This design was run with modified .lib files in place of the original ASAP7 PDK's. Gate delays, capacitances and power were changed (see the excerpt below), so these are not the results of the original ASAP7. The PDK's .lef, .gds and wire RC files are unchanged.

`config.mk`:
```
export PLATFORM = asap7
export DESIGN_NAME = scan_demux
export DESIGN_NICKNAME = d
export VERILOG_FILES = /design/src/rtl/scan_demux_pkg.sv /design/src/rtl/scan_watchdog.sv /design/src/rtl/scan_demux.sv
export SDC_FILE = /design/constraint.sdc
export NUM_CORES = 1
export LEC_CHECK = 0
export BUFFER_PORTS_ARGS = -buffer_cell BUFx4_ASAP7_75t_R
export CORE_MARGIN = 2.5
export CORE_UTILIZATION = 32
export CORNER = TC
export CTS_CLUSTER_DIAMETER = 40
export DETAILED_ROUTE_END_ITERATION = 10
export HOLD_SLACK_MARGIN = 3.0
export PLACE_DENSITY = 0.61
export REMOVE_ABC_BUFFERS = 1
export SYNTH_ARGS = -nofsm -noshare
export SYNTH_HDL_FRONTEND = slang
export SYNTH_HIERARCHICAL = 1
export SYNTH_MINIMUM_KEEP_SIZE = 0
export SYNTH_SLANG_ARGS = --single-unit
export TC_NLDM_LIB_FILES = /design/modified/asap7sc7p5t_AO_RVT_TT_nldm_211120.lib /design/modified/asap7sc7p5t_INVBUF_RVT_TT_nldm_220122.lib /design/modified/asap7sc7p5t_OA_RVT_TT_nldm_211120.lib /design/modified/asap7sc7p5t_SIMPLE_RVT_TT_nldm_211120.lib /design/modified/asap7sc7p5t_SEQ_RVT_TT_nldm_220123.lib
export TNS_END_PERCENT = 100
```
`constraint.sdc`:
```
# times in ps, capacitances in fF
create_clock -name CLK -period 410 [get_ports CLK]
set_input_delay 61.5 -clock CLK [delete_from_list [all_inputs] [get_ports CLK]]
set_output_delay 61.5 -clock CLK [all_outputs]
set_load 0.5 [all_outputs]
```
`src/rtl/scan_demux_pkg.sv`:
```
// Shared definitions for the scanned seven-segment digit demultiplexer.
// Contents: scan FSM state encoding, default TIMEOUT / LOCK_FRAMES values,
//           and a helper that sizes counters for a given maximum value.
package scan_demux_pkg;

  typedef enum logic [1:0] {
    HUNT    = 2'd0,
    COLLECT = 2'd1,
    LOCKED  = 2'd2
  } scan_state_t;

  localparam int TIMEOUT_DEF     = 1024;
  localparam int LOCK_FRAMES_DEF = 2;

  // Bits needed to hold 0..max_val, never less than one bit.
  function automatic int cnt_width(input int max_val);
    return ($clog2(max_val + 1) < 1) ? 1 : $clog2(max_val + 1);
  endfunction

endpackage

```
`src/rtl/scan_watchdog.sv`:
```
// Purpose: counts cycles since the last accepted strobe while a frame is open.
// Latency: EXPIRED is high the cycle after TIMEOUT idle cycles have elapsed.
// Backpressure: none. Ports: CLK, RST (sync, active-high), CLR (restart),
//               EN (count enable, low holds count at 0), EXPIRED (timeout).
module scan_watchdog
  import scan_demux_pkg::*;
#(
  parameter int TIMEOUT = TIMEOUT_DEF
) (
  input  logic CLK,
  input  logic RST,
  input  logic CLR,
  input  logic EN,
  output logic EXPIRED
);

  localparam int CW = cnt_width(TIMEOUT);

  logic [CW-1:0] cnt;

  // cnt = number of edges since the last clear. A strobe exactly TIMEOUT
  // cycles after the previous one still sees cnt == TIMEOUT-1 and is
  // accepted; one cycle later EXPIRED fires and outranks any strobe.
  always_ff @(posedge CLK) begin
    if (RST || CLR || !EN) begin
      cnt <= '0;
    end else if (cnt != CW'(TIMEOUT)) begin
      cnt <= cnt + 1'b1;
    end
  end

  assign EXPIRED = EN && (cnt == CW'(TIMEOUT));

endmodule

```
`src/rtl/scan_demux.sv`:
```
// Purpose: rebuilds 4-digit frames from a scanned (slot strobe + index) bus.
// Latency: DIG0..3/FRAME_STB update one cycle after the slot-3 strobe.
// Backpressure: none; every SEL_STB is processed, back-to-back is legal.
// Ports: CLK, RST (sync, active-high); SEL_STB/SEL_IDX/DIG_IN scan input;
//        DIG0..DIG3 frame digits, FRAME_STB update pulse, FRAME_VALID lock,
//        SEQ_ERR pulse on order violation or timeout.
module scan_demux
  import scan_demux_pkg::*;
#(
  parameter int TIMEOUT     = TIMEOUT_DEF,
  parameter int LOCK_FRAMES = LOCK_FRAMES_DEF
) (
  input  logic       CLK,
  input  logic       RST,
  input  logic       SEL_STB,
  input  logic [1:0] SEL_IDX,
  input  logic [3:0] DIG_IN,
  output logic [3:0] DIG0,
  output logic [3:0] DIG1,
  output logic [3:0] DIG2,
  output logic [3:0] DIG3,
  output logic       FRAME_STB,
  output logic       FRAME_VALID,
  output logic       SEQ_ERR
);

  localparam int GW = cnt_width(LOCK_FRAMES);

  scan_state_t   state;
  logic [1:0]    exp_idx;
  logic [3:0]    sh0, sh1, sh2;
  logic [GW-1:0] good_cnt;
  logic [GW-1:0] good_inc;
  logic          in_frame;
  logic          accept;
  logic          tmo;

  assign in_frame = (state != HUNT);

  // Any strobe that lands in a slot: the expected one, or a slot 0 that
  // restarts a frame (from HUNT or after an order error). A timeout on the
  // same edge overrides it.
  assign accept = SEL_STB && !tmo &&
                  ((in_frame && (SEL_IDX == exp_idx)) || (SEL_IDX == 2'd0));

  always_comb begin
    good_inc = good_cnt;
    if (good_cnt != GW'(LOCK_FRAMES)) begin
      good_inc = good_cnt + 1'b1;
    end
  end

  scan_watchdog #(
    .TIMEOUT(TIMEOUT)
  ) u_wdog (
    .CLK    (CLK),
    .RST    (RST),
    .CLR    (accept),
    .EN     (in_frame),
    .EXPIRED(tmo)
  );

  always_ff @(posedge CLK) begin
    if (RST) begin
      state       <= HUNT;
      exp_idx     <= 2'd0;
      sh0         <= 4'd0;
      sh1         <= 4'd0;
      sh2         <= 4'd0;
      good_cnt    <= '0;
      DIG0        <= 4'd0;
      DIG1        <= 4'd0;
      DIG2        <= 4'd0;
      DIG3        <= 4'd0;
      FRAME_STB   <= 1'b0;
      FRAME_VALID <= 1'b0;
      SEQ_ERR     <= 1'b0;
    end else begin
      FRAME_STB <= 1'b0;
      SEQ_ERR   <= 1'b0;
      if (tmo) begin
        // Timeout wins over a coincident strobe, including a slot-3 one.
        SEQ_ERR     <= 1'b1;
        good_cnt    <= '0;
        FRAME_VALID <= 1'b0;
        exp_idx     <= 2'd0;
        state       <= HUNT;
      end else if (state == HUNT) begin
        if (SEL_STB && (SEL_IDX == 2'd0)) begin
          sh0     <= DIG_IN;
          exp_idx <= 2'd1;
          state   <= COLLECT;
        end
      end else if (SEL_STB) begin
        if (SEL_IDX == exp_idx) begin
          exp_idx <= exp_idx + 1'b1;
          case (exp_idx)
            2'd0: sh0 <= DIG_IN;
            2'd1: sh1 <= DIG_IN;
            2'd2: sh2 <= DIG_IN;
            default: begin
              DIG0      <= sh0;
              DIG1      <= sh1;
              DIG2      <= sh2;
              DIG3      <= DIG_IN;
              FRAME_STB <= 1'b1;
              good_cnt  <= good_inc;
              if (good_inc == GW'(LOCK_FRAMES)) begin
                state       <= LOCKED;
                FRAME_VALID <= 1'b1;
              end
            end
          endcase
        end else begin
          SEQ_ERR     <= 1'b1;
          good_cnt    <= '0;
          FRAME_VALID <= 1'b0;
          if (SEL_IDX == 2'd0) begin
            // The offending strobe is itself a valid frame start.
            sh0     <= DIG_IN;
            exp_idx <= 2'd1;
            state   <= COLLECT;
          end else begin
            exp_idx <= 2'd0;
            state   <= HUNT;
          end
        end
      end
    end
  end

endmodule

```
`asap7_excerpts/config.mk`:
```
# Some lines of asap7/config.mk
# The design's config.mk overrides what is set with ?=.
export DONT_USE_CELLS          = *x1p*_ASAP7* *xp*_ASAP7*
export DONT_USE_CELLS          += SDF* ICG*
export IO_PLACER_H             ?= M4
export IO_PLACER_V             ?= M5
export PLACE_DENSITY ?= 0.60
export MIN_ROUTING_LAYER       ?= M2
export MIN_CLK_ROUTING_LAYER   ?= M4
export MAX_ROUTING_LAYER       ?= M7
```
`asap7_excerpts/tech.lef`:
```
# Some lines of asap7/lef/asap7_tech_1x_201209.lef
LAYER M1
  TYPE ROUTING ;
  DIRECTION VERTICAL ;
  PITCH 0.036 ;
  WIDTH 0.018 ;
END M1
LAYER M2
  TYPE ROUTING ;
  DIRECTION HORIZONTAL ;
  WIDTH 0.018 ;
  PITCH 0.045 0.036 ;
END M2
LAYER M3
  TYPE ROUTING ;
  DIRECTION VERTICAL ;
  PITCH 0.036 ;
  WIDTH 0.018 ;
END M3
LAYER M4
  TYPE ROUTING ;
  DIRECTION HORIZONTAL ;
  PITCH 0.048 ;
  WIDTH 0.024 ;
END M4
LAYER M5
  TYPE ROUTING ;
  DIRECTION VERTICAL ;
  PITCH 0.048 ;
  WIDTH 0.024 ;
END M5
LAYER M6
  TYPE ROUTING ;
  DIRECTION HORIZONTAL ;
  PITCH 0.064 ;
  WIDTH 0.032 ;
END M6
LAYER M7
  TYPE ROUTING ;
  DIRECTION VERTICAL ;
  PITCH 0.064 ;
  WIDTH 0.032 ;
  TYPE ROUTING ;
  DIRECTION VERTICAL ;
END M7
# Some lines of asap7/lef/asap7sc7p5t_28_R_1x_220121a.lef
SITE asap7sc7p5t
  CLASS CORE ;
  SIZE 0.054 BY 0.270 ;
END asap7sc7p5t
```
`asap7_excerpts/setRC.tcl`:
```
# Some lines of asap7/setRC.tcl
# kohm/um and fF/um, for estimates until the routed wires are extracted.
set_layer_rc -layer M2 -resistance 4.62311E-02 -capacitance 1.84542E-01
set_layer_rc -layer M3 -resistance 3.63251E-02 -capacitance 1.53955E-01
set_layer_rc -layer M4 -resistance 2.03083E-02 -capacitance 1.89434E-01
set_layer_rc -layer M5 -resistance 1.93005E-02 -capacitance 1.71593E-01
set_layer_rc -layer M6 -resistance 1.18619E-02 -capacitance 1.76146E-01
set_layer_rc -layer M7 -resistance 1.25311E-02 -capacitance 1.47030E-01
set_wire_rc -signal -resistance 3.23151E-02 -capacitance 1.73323E-01
set_wire_rc -clock -resistance 5.13971E-02 -capacitance 1.44549E-01
```
`asap7_excerpts/modified/cells.lib`:
```
/* Modified .lib (not the original ASAP7 values) */
/* An excerpt, not the whole library; the values are the modified ones that the flow read. Cells:
   for some kinds of gate, the type with the most total area after synthesis (run 1). It also covers
   part of the worst setup path after layout (run 1). Delay tables are given for some arcs of that
   path, cut to the rows and columns near its slews and loads. The other tables are samples, cut to
   their first index points. Units and nominal conditions, the same in each file, are given once.
   Everything else is left out. */
/* /design/modified/asap7sc7p5t_AO_RVT_TT_nldm_211120.lib (modified) */
library (asap7sc7p5t_AO_RVT_TT_nldm_211120) {
  delay_model : table_lookup;
  capacitive_load_unit (1,ff);
  leakage_power_unit : "1pW";
  time_unit : "1ps";
  voltage_unit : "1V";
  input_threshold_pct_fall : 50;
  input_threshold_pct_rise : 50;
  nom_voltage : 0.7;
  output_threshold_pct_fall : 50;
  output_threshold_pct_rise : 50;
  slew_lower_threshold_pct_fall : 10;
  slew_lower_threshold_pct_rise : 10;
  slew_upper_threshold_pct_fall : 90;
  slew_upper_threshold_pct_rise : 90;
  lu_table_template (delay_template_7x7_x1) {
    variable_1 : input_net_transition;
    variable_2 : total_output_net_capacitance;
  }
  power_lut_template (power_template_7x7_x1) {
    variable_1 : input_transition_time;
    variable_2 : total_output_net_capacitance;
  }
  cell (AOI211x1_ASAP7_75t_R) {
    area : 0.17496;
    leakage_power () {
      value : 38.6436;
    }
    pin (Y) {
      direction : output;
      function : "(!A1 * !B * !C) + (!A2 * !B * !C)";
      max_capacitance : 46.08;
      timing () {
        related_pin : "A1";
        timing_sense : negative_unate;
        timing_type : combinational;
        cell_rise (delay_template_7x7_x1) {
          index_1 ("5, 10");
          index_2 ("0.72, 1.44, 2.88");
          values ( \
            "11.6909, 15.3836, 22.7281", \
            "12.8375, 16.5402, 23.8978" \
          );
        }
      }
      internal_power () {
        related_pin : "C";
        when : "(!A1 * !A2 * !B)";
        rise_power (power_template_7x7_x1) {
          index_1 ("5, 10");
          index_2 ("0.72, 1.44");
          values ( \
            "0.235108, 0.238193", \
            "0.229357, 0.232335" \
          );
        }
      }
    }
    pin (A1) {
      direction : input;
      capacitance : 0.788498;
      rise_capacitance : 0.780827;
      fall_capacitance : 0.788498;
    }
    pin (A2) {
      direction : input;
      capacitance : 0.868856;
      rise_capacitance : 0.853703;
      fall_capacitance : 0.868856;
    }
    pin (B) {
      direction : input;
      capacitance : 0.845445;
      rise_capacitance : 0.832284;
      fall_capacitance : 0.845445;
    }
    pin (C) {
      direction : input;
      capacitance : 0.925622;
      rise_capacitance : 0.925622;
      fall_capacitance : 0.92497;
    }
  }
}
/* /design/modified/asap7sc7p5t_INVBUF_RVT_TT_nldm_220122.lib (modified) */
library (asap7sc7p5t_INVBUF_RVT_TT_nldm_211120) {
  lu_table_template (delay_template_7x7_x1) {
    variable_1 : input_net_transition;
    variable_2 : total_output_net_capacitance;
  }
  cell (BUFx2_ASAP7_75t_R) {
    area : 0.0729;
    leakage_power () {
      value : 102.319;
    }
    pin (Y) {
      direction : output;
      function : "A";
      max_capacitance : 92.16;
      timing () {
        related_pin : "A";
        timing_sense : positive_unate;
        timing_type : combinational;
        cell_rise (delay_template_7x7_x1) {
          index_1 ("5, 10, 20");
          index_2 ("1.44, 2.88, 5.76");
          values ( \
            "18.1674, 21.7244, 28.134", \
            "20.0745, 23.5567, 30.0838", \
            "23.5402, 27.0459, 33.4272" \
          );
        }
      }
    }
    pin (A) {
      direction : input;
      capacitance : 0.534279;
      rise_capacitance : 0.534279;
      fall_capacitance : 0.53423;
    }
  }
  cell (INVx1_ASAP7_75t_R) {
    area : 0.04374;
    leakage_power () {
      value : 27.1142;
    }
    pin (Y) {
      direction : output;
      function : "!A";
      max_capacitance : 46.08;
      timing () {
        related_pin : "A";
        timing_sense : negative_unate;
        timing_type : combinational;
        cell_rise (delay_template_7x7_x1) {
          index_1 ("20, 40");
          index_2 ("1.44, 2.88");
          values ( \
            "12.6729, 17.5666", \
            "17.1798, 23.436" \
          );
        }
      }
    }
    pin (A) {
      direction : input;
      capacitance : 0.619928;
      rise_capacitance : 0.619928;
      fall_capacitance : 0.619647;
    }
  }
}
/* /design/modified/asap7sc7p5t_OA_RVT_TT_nldm_211120.lib (modified) */
library (asap7sc7p5t_OA_RVT_TT_nldm_211120) {
  lu_table_template (delay_template_7x7_x1) {
    variable_1 : input_net_transition;
    variable_2 : total_output_net_capacitance;
  }
  power_lut_template (power_template_7x7_x1) {
    variable_1 : input_transition_time;
    variable_2 : total_output_net_capacitance;
  }
  cell (OA211x2_ASAP7_75t_R) {
    area : 0.11664;
    leakage_power () {
      value : 64.9629;
    }
    pin (Y) {
      direction : output;
      function : "(A1 * B * C) + (A2 * B * C)";
      max_capacitance : 92.16;
      timing () {
        related_pin : "A2";
        timing_sense : positive_unate;
        timing_type : combinational;
        cell_rise (delay_template_7x7_x1) {
          index_1 ("40, 80, 160");
          index_2 ("1.44, 2.88, 5.76");
          values ( \
            "46.2907, 51.6376, 60.6171", \
            "56.3854, 61.9086, 71.0276", \
            "69.9546, 75.6668, 84.8908" \
          );
        }
      }
      internal_power () {
        related_pin : "C";
        when : "(!A1 * A2 * B)";
        rise_power (power_template_7x7_x1) {
          index_1 ("5, 10");
          index_2 ("1.44, 2.88");
          values ( \
            "0.147785, 0.15264", \
            "0.146237, 0.151201" \
          );
        }
      }
    }
    pin (A1) {
      direction : input;
      capacitance : 0.405116;
      rise_capacitance : 0.400992;
      fall_capacitance : 0.405116;
    }
    pin (A2) {
      direction : input;
      capacitance : 0.429034;
      rise_capacitance : 0.42882;
      fall_capacitance : 0.429034;
    }
    pin (B) {
      direction : input;
      capacitance : 0.326864;
      rise_capacitance : 0.326864;
      fall_capacitance : 0.321666;
    }
    pin (C) {
      direction : input;
      capacitance : 0.335697;
      rise_capacitance : 0.335697;
      fall_capacitance : 0.32856;
    }
  }
}
/* /design/modified/asap7sc7p5t_SIMPLE_RVT_TT_nldm_211120.lib (modified) */
library (asap7sc7p5t_SIMPLE_RVT_TT_nldm_211120) {
  lu_table_template (delay_template_7x7_x1) {
    variable_1 : input_net_transition;
    variable_2 : total_output_net_capacitance;
  }
  cell (AND2x2_ASAP7_75t_R) {
    area : 0.08748;
    pin (Y) {
      direction : output;
      function : "(A * B)";
      max_capacitance : 92.16;
      timing () {
        related_pin : "B";
        timing_sense : positive_unate;
        timing_type : combinational;
        cell_rise (delay_template_7x7_x1) {
          index_1 ("20, 40, 80, 160");
          index_2 ("5.76, 11.52");
          values ( \
            "40.41, 54.3948", \
            "46.6639, 60.5987", \
            "54.7896, 68.8817", \
            "65.6258, 79.6697" \
          );
        }
      }
    }
    pin (A) {
      direction : input;
      capacitance : 0.362494;
      rise_capacitance : 0.362494;
      fall_capacitance : 0.352577;
    }
    pin (B) {
      direction : input;
      capacitance : 0.394741;
      rise_capacitance : 0.394519;
      fall_capacitance : 0.394741;
    }
  }
  cell (AND3x1_ASAP7_75t_R) {
    area : 0.08748;
    leakage_power () {
      value : 76.5776;
    }
    pin (Y) {
      direction : output;
      function : "(A * B * C)";
      max_capacitance : 46.08;
    }
    pin (A) {
      direction : input;
      capacitance : 0.442316;
      rise_capacitance : 0.441827;
      fall_capacitance : 0.442316;
    }
    pin (B) {
      direction : input;
      capacitance : 0.414761;
      rise_capacitance : 0.414761;
      fall_capacitance : 0.405826;
    }
    pin (C) {
      direction : input;
      capacitance : 0.414217;
      rise_capacitance : 0.414217;
      fall_capacitance : 0.404458;
    }
  }
  cell (AND4x1_ASAP7_75t_R) {
    area : 0.10206;
    pin (Y) {
      direction : output;
      function : "(A * B * C * D)";
      max_capacitance : 46.08;
      timing () {
        related_pin : "D";
        timing_sense : positive_unate;
        timing_type : combinational;
        cell_fall (delay_template_7x7_x1) {
          index_1 ("40, 80");
          index_2 ("0.72, 1.44");
          values ( \
            "32.5491, 35.9096", \
            "42.0708, 45.6241" \
          );
        }
      }
    }
    pin (A) {
      direction : input;
      capacitance : 0.445965;
      rise_capacitance : 0.445097;
      fall_capacitance : 0.445965;
    }
    pin (B) {
      direction : input;
      capacitance : 0.414391;
      rise_capacitance : 0.414391;
      fall_capacitance : 0.405877;
    }
    pin (C) {
      direction : input;
      capacitance : 0.411978;
      rise_capacitance : 0.411978;
      fall_capacitance : 0.402067;
    }
    pin (D) {
      direction : input;
      capacitance : 0.425834;
      rise_capacitance : 0.425834;
      fall_capacitance : 0.416102;
    }
  }
  cell (AND5x1_ASAP7_75t_R) {
    area : 0.11664;
    pin (Y) {
      direction : output;
      function : "(A * B * C * D * E)";
      max_capacitance : 368.64;
      timing () {
        related_pin : "E";
        timing_sense : positive_unate;
        timing_type : combinational;
        cell_fall (delay_template_7x7_x1) {
          index_1 ("10, 20");
          index_2 ("5.76, 11.52");
          values ( \
            "49.2323, 71.7489", \
            "53.6972, 76.2153" \
          );
        }
      }
    }
    pin (A) {
      direction : input;
      capacitance : 0.38659;
      rise_capacitance : 0.385157;
      fall_capacitance : 0.38659;
    }
    pin (B) {
      direction : input;
      capacitance : 0.350747;
      rise_capacitance : 0.350747;
      fall_capacitance : 0.342735;
    }
    pin (C) {
      direction : input;
      capacitance : 0.35005;
      rise_capacitance : 0.35005;
      fall_capacitance : 0.341164;
    }
    pin (D) {
      direction : input;
      capacitance : 0.35113;
      rise_capacitance : 0.35113;
      fall_capacitance : 0.34145;
    }
    pin (E) {
      direction : input;
      capacitance : 0.378768;
      rise_capacitance : 0.378768;
      fall_capacitance : 0.368336;
    }
  }
  cell (AND5x2_ASAP7_75t_R) {
    area : 0.2916;
    pin (Y) {
      direction : output;
      function : "(A * B * C * D * E)";
      max_capacitance : 368.64;
      timing () {
        related_pin : "B";
        timing_sense : positive_unate;
        timing_type : combinational;
        cell_rise (delay_template_7x7_x1) {
          index_1 ("10, 20");
          index_2 ("5.76, 11.52");
          values ( \
            "54.8952, 70.5121", \
            "57.7202, 73.3396" \
          );
        }
      }
    }
    pin (A) {
      direction : input;
      capacitance : 0.748061;
      rise_capacitance : 0.74367;
      fall_capacitance : 0.748061;
    }
    pin (B) {
      direction : input;
      capacitance : 0.711728;
      rise_capacitance : 0.711728;
      fall_capacitance : 0.686123;
    }
    pin (C) {
      direction : input;
      capacitance : 0.733363;
      rise_capacitance : 0.733363;
      fall_capacitance : 0.707265;
    }
    pin (D) {
      direction : input;
      capacitance : 0.710713;
      rise_capacitance : 0.710713;
      fall_capacitance : 0.68001;
    }
    pin (E) {
      direction : input;
      capacitance : 0.701201;
      rise_capacitance : 0.701201;
      fall_capacitance : 0.671698;
    }
  }
  cell (NAND2x1_ASAP7_75t_R) {
    area : 0.08748;
    leakage_power () {
      value : 66.6019;
    }
    pin (Y) {
      direction : output;
      function : "(!A) + (!B)";
      max_capacitance : 46.08;
      timing () {
        related_pin : "A";
        timing_sense : negative_unate;
        timing_type : combinational;
        cell_rise (delay_template_7x7_x1) {
          index_1 ("5, 10, 20");
          index_2 ("0.72, 1.44, 2.88");
          values ( \
            "10.4809, 13.4747, 19.314", \
            "12.2134, 15.3055, 21.1254", \
            "15.9082, 18.942, 24.834" \
          );
        }
      }
    }
    pin (A) {
      direction : input;
      capacitance : 0.732735;
      rise_capacitance : 0.732735;
      fall_capacitance : 0.705939;
    }
    pin (B) {
      direction : input;
      capacitance : 0.732845;
      rise_capacitance : 0.731744;
      fall_capacitance : 0.732845;
    }
  }
  cell (NOR2x1_ASAP7_75t_R) {
    area : 0.08748;
    leakage_power () {
      value : 56.6233;
    }
    pin (Y) {
      direction : output;
      function : "(!A * !B)";
      max_capacitance : 46.08;
      timing () {
        related_pin : "A";
        timing_sense : negative_unate;
        timing_type : combinational;
        cell_rise (delay_template_7x7_x1) {
          index_1 ("5, 10");
          index_2 ("0.72, 1.44");
          values ( \
            "12.2499, 15.953", \
            "14.2345, 17.9669" \
          );
        }
      }
    }
    pin (A) {
      direction : input;
      capacitance : 0.911238;
      rise_capacitance : 0.877006;
      fall_capacitance : 0.911238;
    }
    pin (B) {
      direction : input;
      capacitance : 0.925634;
      rise_capacitance : 0.925634;
      fall_capacitance : 0.923386;
    }
  }
  cell (OR3x1_ASAP7_75t_R) {
    area : 0.08748;
    leakage_power () {
      value : 50.3811;
    }
    pin (Y) {
      direction : output;
      function : "(A) + (B) + (C)";
      max_capacitance : 46.08;
      timing () {
        related_pin : "A";
        timing_sense : positive_unate;
        timing_type : combinational;
        cell_rise (delay_template_7x7_x1) {
          index_1 ("5, 10");
          index_2 ("0.72, 1.44, 2.88");
          values ( \
            "15.6995, 19.3107, 26.1732", \
            "17.6769, 21.2812, 28.1546" \
          );
        }
      }
    }
    pin (A) {
      direction : input;
      capacitance : 0.425886;
      rise_capacitance : 0.425886;
      fall_capacitance : 0.424377;
    }
    pin (B) {
      direction : input;
      capacitance : 0.398205;
      rise_capacitance : 0.390055;
      fall_capacitance : 0.398205;
    }
    pin (C) {
      direction : input;
      capacitance : 0.398411;
      rise_capacitance : 0.389501;
      fall_capacitance : 0.398411;
    }
  }
  cell (XOR2x2_ASAP7_75t_R) {
    area : 0.16038;
    leakage_power () {
      value : 122.04;
    }
    pin (Y) {
      direction : output;
      function : "(A * !B) + (!A * B)";
      max_capacitance : 92.16;
      timing () {
        related_pin : "A";
        timing_sense : positive_unate;
        timing_type : combinational;
        when : "!B";
        cell_rise (delay_template_7x7_x1) {
          index_1 ("5, 10, 20");
          index_2 ("1.44, 2.88, 5.76");
          values ( \
            "24.8611, 29.0774, 36.3035", \
            "26.163, 30.3765, 37.6025", \
            "28.5771, 32.7709, 39.9717" \
          );
        }
      }
    }
    pin (A) {
      direction : input;
      capacitance : 0.819545;
      rise_capacitance : 0.746841;
      fall_capacitance : 0.819545;
    }
    pin (B) {
      direction : input;
      capacitance : 0.865108;
      rise_capacitance : 0.865108;
      fall_capacitance : 0.85826;
    }
  }
}
/* /design/modified/asap7sc7p5t_SEQ_RVT_TT_nldm_220123.lib (modified) */
library (asap7sc7p5t_SEQ_RVT_TT_nldm_220123) {
  lu_table_template (delay_template_7x7) {
    variable_1 : input_net_transition;
    variable_2 : total_output_net_capacitance;
  }
  power_lut_template (passive_power_template_7x1) {
    variable_1 : input_transition_time;
  }
  cell (DFFHQNx1_ASAP7_75t_R) {
    area : 0.2916;
    leakage_power () {
      value : 163.113;
    }
    pin (QN) {
      direction : output;
      function : "IQN";
      max_capacitance : 46.08;
      timing () {
        related_pin : "CLK";
        timing_sense : non_unate;
        timing_type : rising_edge;
        cell_fall (delay_template_7x7) {
          index_1 ("20, 40, 80");
          index_2 ("1.44, 2.88");
          values ( \
            "75.6696, 86.9778", \
            "83.3257, 94.6317", \
            "93.8473, 105.16" \
          );
        }
      }
    }
    pin (CLK) {
      direction : input;
      capacitance : 0.450999;
      rise_capacitance : 0.450744;
      fall_capacitance : 0.450999;
      internal_power () {
        when : "(!D * !QN)";
        fall_power (passive_power_template_7x1) {
          index_1 ("5, 10, 20");
          values ( \
            "0.390209, 0.387875, 0.383864" \
          );
        }
      }
    }
    pin (D) {
      direction : input;
      capacitance : 0.530881;
      rise_capacitance : 0.530881;
      fall_capacitance : 0.527921;
    }
    ff (IQN,IQNN) {
      clocked_on : "CLK";
      next_state : "!D";
    }
  }
}
```
# results with the modified .lib
# Word level (Yosys, flattened, before mapping)
# Cells that the tools add are included.
[classes]
shifts = 0
div = 0
n_mul = 0
bitwise_logic = 5
reduce_logical = 27
mux = 27
addsub = 3
eq_ne = 13
order_cmp = 0
[ops]
columns = ["operator", "count"]
rows = [
  ["$mux 2", 12],
  ["$mux 4", 6],
  ["$reduce_and 5->1", 4],
  ["$add 11x1->11 const B", 1],
  ["$eq 11x11->1 const B", 1],
  ["$ne 11x11->1 const B", 1],
  ["$mux 1", 9],
  ["$reduce_and 4->1", 2],
  ["$logic_not 2->1", 3],
  ["$ne 3x2->1 const B", 2],
  ["$logic_and 1x1->1", 5],
  ["$not 1->1", 5],
  ["$reduce_or 5->1", 1],
  ["$add 2x1->2 const B", 2],
  ["$eq 2x2->1 const B", 2],
  ["$ne 2x1->1 const B", 2],
  ["$ne 2x2->1 const B", 2],
  ["$reduce_bool 2->1", 2],
  ["$logic_or 1x1->1", 3],
  ["$ne 3x3->1 const B", 1],
  ["$reduce_and 3->1", 1],
  ["$reduce_bool 3->1", 1],
  ["$reduce_or 3->1", 1],
  ["$eq 2x1->1 const B", 1],
  ["other kinds (4)", 5],
]
[word_totals]
out_inout_bits = 19
mem_bits_ro = 0
register_bits = 48
ramBits = 0
input_bits = 9
n_memories = 0
latch_bits = 0

# Longest topological paths before layout
# Gate-level depths: netlist (run 1).
[depth]
depth_word = 8
depth_mapped = 10

# Hierarchy
# The synthesis (run 1) kept the hierarchy.
[by_module_without_submodules]
columns = ["mod", "seq_area_each_um2", "instances", "area_each_um2", "cells_each"]
rows = [
  ["scan_demux", 10.789, 1, 27.833, 213],
  ["scan_watchdog", 3.208, 1, 7.523, 56],
]

# Worst setup path before layout (run 1)
# No wires, ideal clock.
[synth_path]
path_kind = "register to register"
from = "register u_wdog.cnt[0]"
to = "register sh1[0]"
required_ps = 403.3
arrival_time_ps = 374.6
stages_incl_launch_ff = 10
n_path_buf = 2
setup_time_ps = 6.7
period_less_slack_ps = 381.3
slack_ps = 28.7
cell_sequence = "DFFHQNx1 > AND4x1 > AND5x1 > AND2x2 > INVx1 > AND5x2 > BUFx6f > AO21x1 > OA211x2 > BUFx6f"
[synth_via]
elab_chain_len = 4
[synth_lines]
columns = ["item", "line_no", "text"]
rows = [
  ["start: declaration", "scan_watchdog.sv:19", "logic [CW-1:0] cnt;"],
  ["start signal: assignment", "scan_watchdog.sv:28", "cnt <= cnt + 1'b1;"],
  ["$eq 11x11->1", "scan_watchdog.sv:32", "assign EXPIRED = EN && (cnt == CW'(TIMEOUT));"],
  ["$logic_and 1x1->1", "scan_watchdog.sv:32", ""],
  ["named net tmo", "scan_demux.sv:36", "logic tmo;"],
  ["$not 1->1 (no line)", "n/a", ""],
  ["$reduce_and 5->1 (no line)", "n/a", ""],
  ["end signal: assignment", "scan_demux.sv:68", "sh1 <= 4'd0;"],
  ["end signal: assignment", "scan_demux.sv:99", "2'd1: sh1 <= DIG_IN;"],
  ["end: declaration", "scan_demux.sv:31", "logic [3:0] sh0, sh1, sh2;"],
]
# The timed path passes the listed nets, and every way through them passes these cells.
# A chain may end at the register's enable or synchronous reset.

# Final worst setup path (run 1)
[layout_path]
from = "register u_wdog.cnt[6]"
to = "register DIG2[1]"
[layout_via]
elab_chain_len = 4
[layout_lines]
columns = ["item", "line_no", "text"]
rows = [
  ["$eq 11x11->1", "scan_watchdog.sv:32", ""],
  ["$logic_and 1x1->1", "scan_watchdog.sv:32", ""],
  ["named net tmo", "scan_demux.sv:36", ""],
  ["$not 1->1 (no line)", "n/a", ""],
  ["$reduce_and 5->1 (no line)", "n/a", ""],
  ["end signal: assignment", "scan_demux.sv:73", "DIG2 <= 4'd0;"],
  ["end signal: assignment", "scan_demux.sv:104", "DIG2 <= sh2;"],
  ["end: declaration", "scan_demux.sv:20", "output logic [3:0] DIG2,"],
]
# The timed path passes the listed nets, and every way through them passes these cells.

# The excerpt's cells in the synthesized netlist (run 1)
[synth_cell_usage]
columns = ["cell", "count", "total_area_um2"]
rows = [
  ["DFFHQNx1", 48, 13.997],
  ["OA211x2", 19, 2.216],
  ["AOI211x1", 11, 1.925],
  ["INVx1", 39, 1.706],
  ["BUFx2", 21, 1.531],
  ["NAND2x1", 11, 0.962],
  ["AND3x1", 10, 0.875],
  ["XOR2x2", 5, 0.802],
  ["AND2x2", 8, 0.700],
  ["NOR2x1", 7, 0.612],
  ["OR3x1", 7, 0.612],
  ["AND4x1", 4, 0.408],
  ["AND5x2", 1, 0.292],
  ["AND5x1", 1, 0.117],
  ["types not in the excerpt (19)", 77, 8.602],
  ["total", 269, 35.356],
]

# Slew, load and delay along the final worst setup path (run 1)
# Loads are pin plus wire capacitance. Wire resistance can move a delay away from a plain table lookup.
[layout_launch]
path_kind = "register to register"
launch_clk_at_ps = 59.6
[layout_path_arcs]
columns = ["cell", "arc", "edge_in_out", "input_wire_delay_ps", "in_slew_ps", "fanout", "load_cap_fF", "arc_delay_ps", "t_out_ps"]
rows = [
  ["DFFHQNx1", "CLK -> QN", "rise -> fall", 0.0, 47.3, 4, 2.57, 94.0, 153.6],
  ["AND4x1", "D -> Y", "fall -> fall", 0.2, 45.4, 1, 0.57, 33.1, 186.9],
  ["AND5x1", "E -> Y", "fall -> fall", 0.0, 10.0, 2, 1.40, 32.2, 219.1],
  ["AND2x2", "B -> Y", "fall -> fall", 0.1, 16.3, 6, 4.40, 34.1, 253.3],
  ["INVx1", "A -> Y", "fall -> rise", 0.6, 24.5, 2, 1.46, 13.7, 267.7],
  ["AND5x2", "B -> Y", "rise -> rise", 0.1, 15.9, 7, 5.99, 56.9, 324.6],
  ["AND2x2", "B -> Y", "rise -> rise", 0.8, 43.9, 12, 11.50, 60.2, 385.7],
  ["OA211x2", "A2 -> Y", "rise -> rise", 1.2, 70.2, 1, 0.61, 50.8, 437.6],
]
[layout_path_end]
arrival_time_ps = 437.7
required_ps = 455.1
slack_ps = 17.5

# results with the modified .lib
==> flow_summary.ini, run 1 <==
[run_status]
status = finished, final reports clean

[route]
viasPerCell = 6.061
wirelength_um = 592
vias = 2085
wl_per_cell_um = 1.721
drt-initial-drc-count = 24
ant_nets = 0
dr.pass1.iters = 2
drc = 0

[die]
die_h_um = 15.51
dieArea_um2 = 240.6
die_w_um = 15.51
core_area_um2 = 106.9
io_pins = 28
start_util_pct = 33.06
rows = 38

[clock_tree]
cts_setup_buffers = 0
cts_tree = done
clock_latency_ps = 61
cts_resized = 0
cts_root_buf = BUFx2
cts_sinks = 48
htreeDepth = 2
cts_made_buffers = 5
cts_hold_buf = 0
cts.clk_slew.worst_paths_ps = 50
clk_path_buf_depth = 2

[timing]
fmaxAchievable_mhz = 2548
rsz0062_at_grt = no
slew_headroom_pct = 67.67
hold_ws_ps = 15.02
min_period_over_period_pct = 95.74
slew_viol_final = 0
tightest_slew_ps = 103.5
finalHoldViolations = 0
period_needed_ps = 392.5
fin_setup_tns_ps = 0
worst_slack_ps = 17.46
skew_ps = 6.175
setup_viol = 0

[worst_hold_path]
min_path_cells = 2
hold_path_class = primary input to flop
min_from = RST

[worst_setup_path]
reg2reg_depth = 7
startpoint = u_wdog/cnt[6]
worst_path_most_repeated_cell = AND2x2
path_cells = AND4x1, AND5x1, AND2x2, INVx1, AND5x2, AND2x2, OA211x2
start_kind = flop
cp_slowest_stage_delay_ps = 94
path_class = flop to flop
worstReg2RegStart = u_wdog/cnt[6]
slowest_stage = DFFHQNx1
critPathMaxFanout = 12
rrSetupSlack_ps = 17
worstSetupEndpointType = flop
worstPathArrival_ps = 438
required_ps = 455

[placed_design]
pre_cts_slack_ps = 20.37
numPortBuffers = 27
place_area_um2 = 36.96
placedCellCount = 336
globalplace.congestion = 0.5374
hpwl_um = 447.4

[logic_synthesis]
synth_most_common_cell = DFFHQNx1
syn_inst = 269
synth_ff_type = DFFHQNx1
synth_commonest_cells = DFFHQNx1, INVx1, BUFx2
netlist_area_um2 = 35.36
yosys.area.top_type_share_pct = 39.59
synth-seq-cells = 48
synth_warnings = 33
synth_top_cells_by_area = DFFHQNx1, OA211x2, AOI211x1
syn_avg_cell_area_um2 = 0.1314
synthDistinctLibCells = 33
synth_top_area_cell = DFFHQNx1
seq_area_frac_synth_pct = 39.59
async_flop_share_pct = 0

[power_and_ir_drop]
power.internal_mw = 0.1147
p_sw_share_pct = 32.84
p_switching_mw = 0.05610
totalPowerFinal_mw = 0.1708
combPwrFrac_pct = 8.0
cellLeakagePower_nw = 22.49
powerDensity_mw_per_mm2 = 4521
pwr-share-clk_pct = 36.1
ir_drop_mv = 1.571
pwr-share-seq_pct = 55.9

[grt]
grt_busiest_layer = M2
gr-total-overflow = 0
grtUsagem4_pct = 1.096
grt_util_m2_pct = 6.514
grt_pass1_wl_um = 943
grt_usage_pct = 2.939
grt_pass1_vias = 1990
m3_usage_pct = 5.412
grt_max_degree = 19

[flow_run]
cap_viol_max_count = 0

[final_layout]
areaGrowthSynthToFinish_pct = 6.888
n_antenna_cell = 0
fin_nets = 276
fin_area_um2 = 37.79
instances_no_fill = 344
utilization_pct = 35.34
layout-drive-gt1-share_pct = 36.94
fill_cells = 522
flip-flops by register name, indices dropped and copies added, names as in the netlist, 2 cells and up:
name,flops
sh2,4
sh1,4
state,2
u_wdog/cnt,11
sh0,4
DIG2,4
good_cnt,2
exp_idx,2
DIG1,4
DIG3,4
DIG0,4
cell families after synthesis:
logic type / count (synthesis) / synth area share, %
flops: 48 / 39.59
buf+inv: 80 / 15.67
simple gates: 63 / 17.69
xor+xnor: 9 / 4.206
compound gates: 69 / 22.85
cell type report:
class | instances | area, um2 | share of cell area, %
clock buffer | 5 | 0.3645 | 0.9645
clock inverter | 3 | 0.4666 | 1.235
inverter | 40 | 1.764 | 4.668
multi-input combinational | 141 | 15.82 | 41.86
sequential | 48 | 14.00 | 37.04
tap | 76 | 2.216 | 5.864
timing repair buffer | 31 | 3.164 | 8.372
worst paths after layout:
kind	endpoint
max	DIG2[1]
min	DIG0[3]
max reg2reg	DIG2[1]
min reg2reg	DIG1[2]
metal layers:
layer	vias up	wire length [um]
M6	0	0
M4	19	44
M7	-	0
M1	864	-
M2	1116	254
M5	0	26
M3	86	266
layout by cell type, fill, tap and decap left out, types with 2 or more instances in the layout:
| cell type | synthesis | final |
|---|---|---|
| AND2x2 | 8 | 8 |
| AND2x4 | 2 | 2 |
| AND3x1 | 10 | 10 |
| AND4x1 | 4 | 4 |
| AO21x1 | 15 | 15 |
| AO32x1 | 3 | 3 |
| AOI211x1 | 11 | 11 |
| BUFx2 | 21 | 5 |
| BUFx3 | 9 | 3 |
| BUFx4 | 0 | 27 |
| DFFHQNx1 | 48 | 48 |
| INVx1 | 39 | 39 |
| INVx3 | 0 | 2 |
| NAND2x1 | 11 | 11 |
| NAND2x2 | 3 | 3 |
| NOR2x1 | 7 | 7 |
| OA211x2 | 19 | 19 |
| OA21x2 | 14 | 14 |
| OAI21x1 | 5 | 5 |
| OR2x2 | 3 | 3 |
| OR2x4 | 2 | 2 |
| OR3x1 | 7 | 7 |
| OR5x1 | 2 | 2 |
| XNOR2x1 | 2 | 2 |
| XOR2x2 | 5 | 5 |
critical path, delay by kind of cell (launching register included):
kind / cells / cell delay [ps]
AOI/OAI and AO/OA: 1 / 51
and+or+nand+nor: 5 / 216
DFF: 1 / 94
buffers and inverters: 1 / 14
power groups by stage:
stage	Combinational (mW)	Clock (mW)	Sequential, mW
6_report	0.0136	0.0617	0.0955
4_1_cts	0.0136	0.0637	0.0955
2_1_floorplan	0.00820	0	0.0999
3_5_place_dp	0.0136	0	0.0999
5_1_grt	0.0144	0.0676	0.0957
3_3_place_gp	0.0135	0	0.0999
Note: power is estimated with default switching activity, not from simulation.
==> run 2, diff against run 1 <==
--- a/config.mk
+++ b/config.mk
@@ -6,11 +6,12 @@
 export NUM_CORES = 1
 export LEC_CHECK = 0
 export BUFFER_PORTS_ARGS = -buffer_cell BUFx4_ASAP7_75t_R
-export CORE_MARGIN = 2.5
+export CORE_MARGIN = 2
 export CORE_UTILIZATION = 32
 export CORNER = TC
 export CTS_CLUSTER_DIAMETER = 40
 export DETAILED_ROUTE_END_ITERATION = 10
+export GPL_TIMING_DRIVEN = 0
 export HOLD_SLACK_MARGIN = 3.0
 export PLACE_DENSITY = 0.61
 export REMOVE_ABC_BUFFERS = 1
# results with the modified .lib
==> flow_summary.ini, run 2 (synthesis results as in run 1) <==
[timing]
skew_ps = 6.883
min_period_over_period_pct = 96.45
slew_viol_final = 0
finalHoldViolations = 0
worst_slack_ps = 14.56
rsz0062_at_grt = no
fmaxAchievable_mhz = 2529
slew_headroom_pct = 66.23
hold_ws_ps = 16.74
tightest_slew_ps = 108.1
period_needed_ps = 395.4
setup_viol = 0
fin_setup_tns_ps = 0

[clock_tree]
cts_hold_buf = 0
htreeDepth = 2
cts.clk_slew.worst_paths_ps = 48
cts_made_buffers = 5
clock_latency_ps = 61
cts_sinks = 48
cts_tree = done
cts_root_buf = BUFx2
clk_path_buf_depth = 2

[route]
wl_m2_um = 267
drt-initial-drc-count = 47
vias = 2047
ant_nets = 0
drc = 0
wirelength_um = 570
wl_per_cell_um = 1.652
viasPerCell = 5.933
dr.pass1.iters = 2
wl_m4_um = 35
wl_m3_um = 246

[worst_hold_path]
min_to = DIG0[2]
hold_path_class = primary input to flop
min_path_cells = 2
min_from = RST

[final_layout]
multi_input_area_um2 = 15.88
utilization_pct = 35.33
regArea_um2 = 14.00
n_antenna_cell = 0
instances_no_fill = 345
fin_area_um2 = 37.78
areaGrowthSynthToFinish_pct = 6.847
layout-drive-gt1-share_pct = 37.17
largest_reg_flops = 11
final_cell_mix = DFFHQNx1, INVx1, BUFx4, OA211x2, AO21x1
layout_commonest_cell = DFFHQNx1
fin_nets = 277
fill_cells = 535
top_register = u_wdog/cnt

[die]
die_w_um = 14.51
die_h_um = 14.51
core_area_um2 = 106.9
start_util_pct = 33.06
rows = 38
io_pins = 28
dieArea_um2 = 210.6

[worst_setup_path]
worstPathArrival_ps = 461
start_kind = flop
worstReg2RegStart = u_wdog/cnt[2]
rr_endpoint = DIG2[1]
startpoint = u_wdog/cnt[2]
required_ps = 475
critPathMaxFanout = 17
rrSetupSlack_ps = 15
reg2reg_depth = 7
path_class = flop to flop
worstSetupEndpointType = flop

[power_and_ir_drop]
powerDensity_mw_per_mm2 = 4630
ir_drop_mv = 1.399
cellLeakagePower_nw = 22.77
totalPowerFinal_mw = 0.1749

[placed_design]
place_area_um2 = 36.55
placedCellCount = 332
numPortBuffers = 27
pre_cts_slack_ps = -26.27
hpwl_um = 421.1
globalplace.congestion = 0.5495

[grt]
grt_usage_pct = 3.275
gr-total-overflow = 0
grt_pass1_wl_um = 921
grt_pass1_vias = 1934
grt_max_degree = 19

[run_status]
status = finished, final reports clean

[flow_run]
cap_viol_max_count = 0
run 2: report_power, final:
part           internal (mW)  leakage (nW)  total, mW  switching (mW)
sequential            0.0943          7.47     0.0955         0.00117
clock                 0.0210         0.581     0.0661          0.0451
combinational        0.00543          14.7     0.0133         0.00788
total                  0.121          22.8      0.175          0.0541
run 2: worst max-delay path by stage:
stage,end,slack [ps],cells after the start
floorplan,DIG2[1],9,7
global placement,DIG2[1],-24,7
detailed placement,DIG2[1],-26,7
CTS,DIG2[1],0.1,7
global route,DIG2[1],0.5,7
finish,DIG2[1],15,7
run 2: critical path, cell delays in order (launching register included):
cell and delay [ps]:
DFFHQNx1 94, AND4x1 41, AND5x1 54, AND2x2 40, INVx1 13, AND5x2 52
AND2x4 54, OA211x2 50
run 2: final cells by class:
cell class / count / share of cell area [%]
inverter: 40 / 4.670
timing repair buffer: 32 / 8.452
sequential: 48 / 37.05
clock buffer: 6 / 1.505
clock inverter: 2 / 0.4245
multi-input combinational: 141 / 42.03
tap: 76 / 5.866
run 2: repair_timing:
item                                    4_1_cts  5_1_grt
pin swaps                                     0        1
resized for setup                             1        0
setup buffers                                 1        4
gates cloned                                  0        0
endpoints found under the setup margin       12       19
run 2: metal layers:
layer / part of all wire, % / global-route usage (%)
M3: 43 / 5.810
M7: 0 / 0
M6: 0 / 0
M2: 47 / 7.809
M5: 3.5 / 0.9173
M4: 6.1 / 1.513
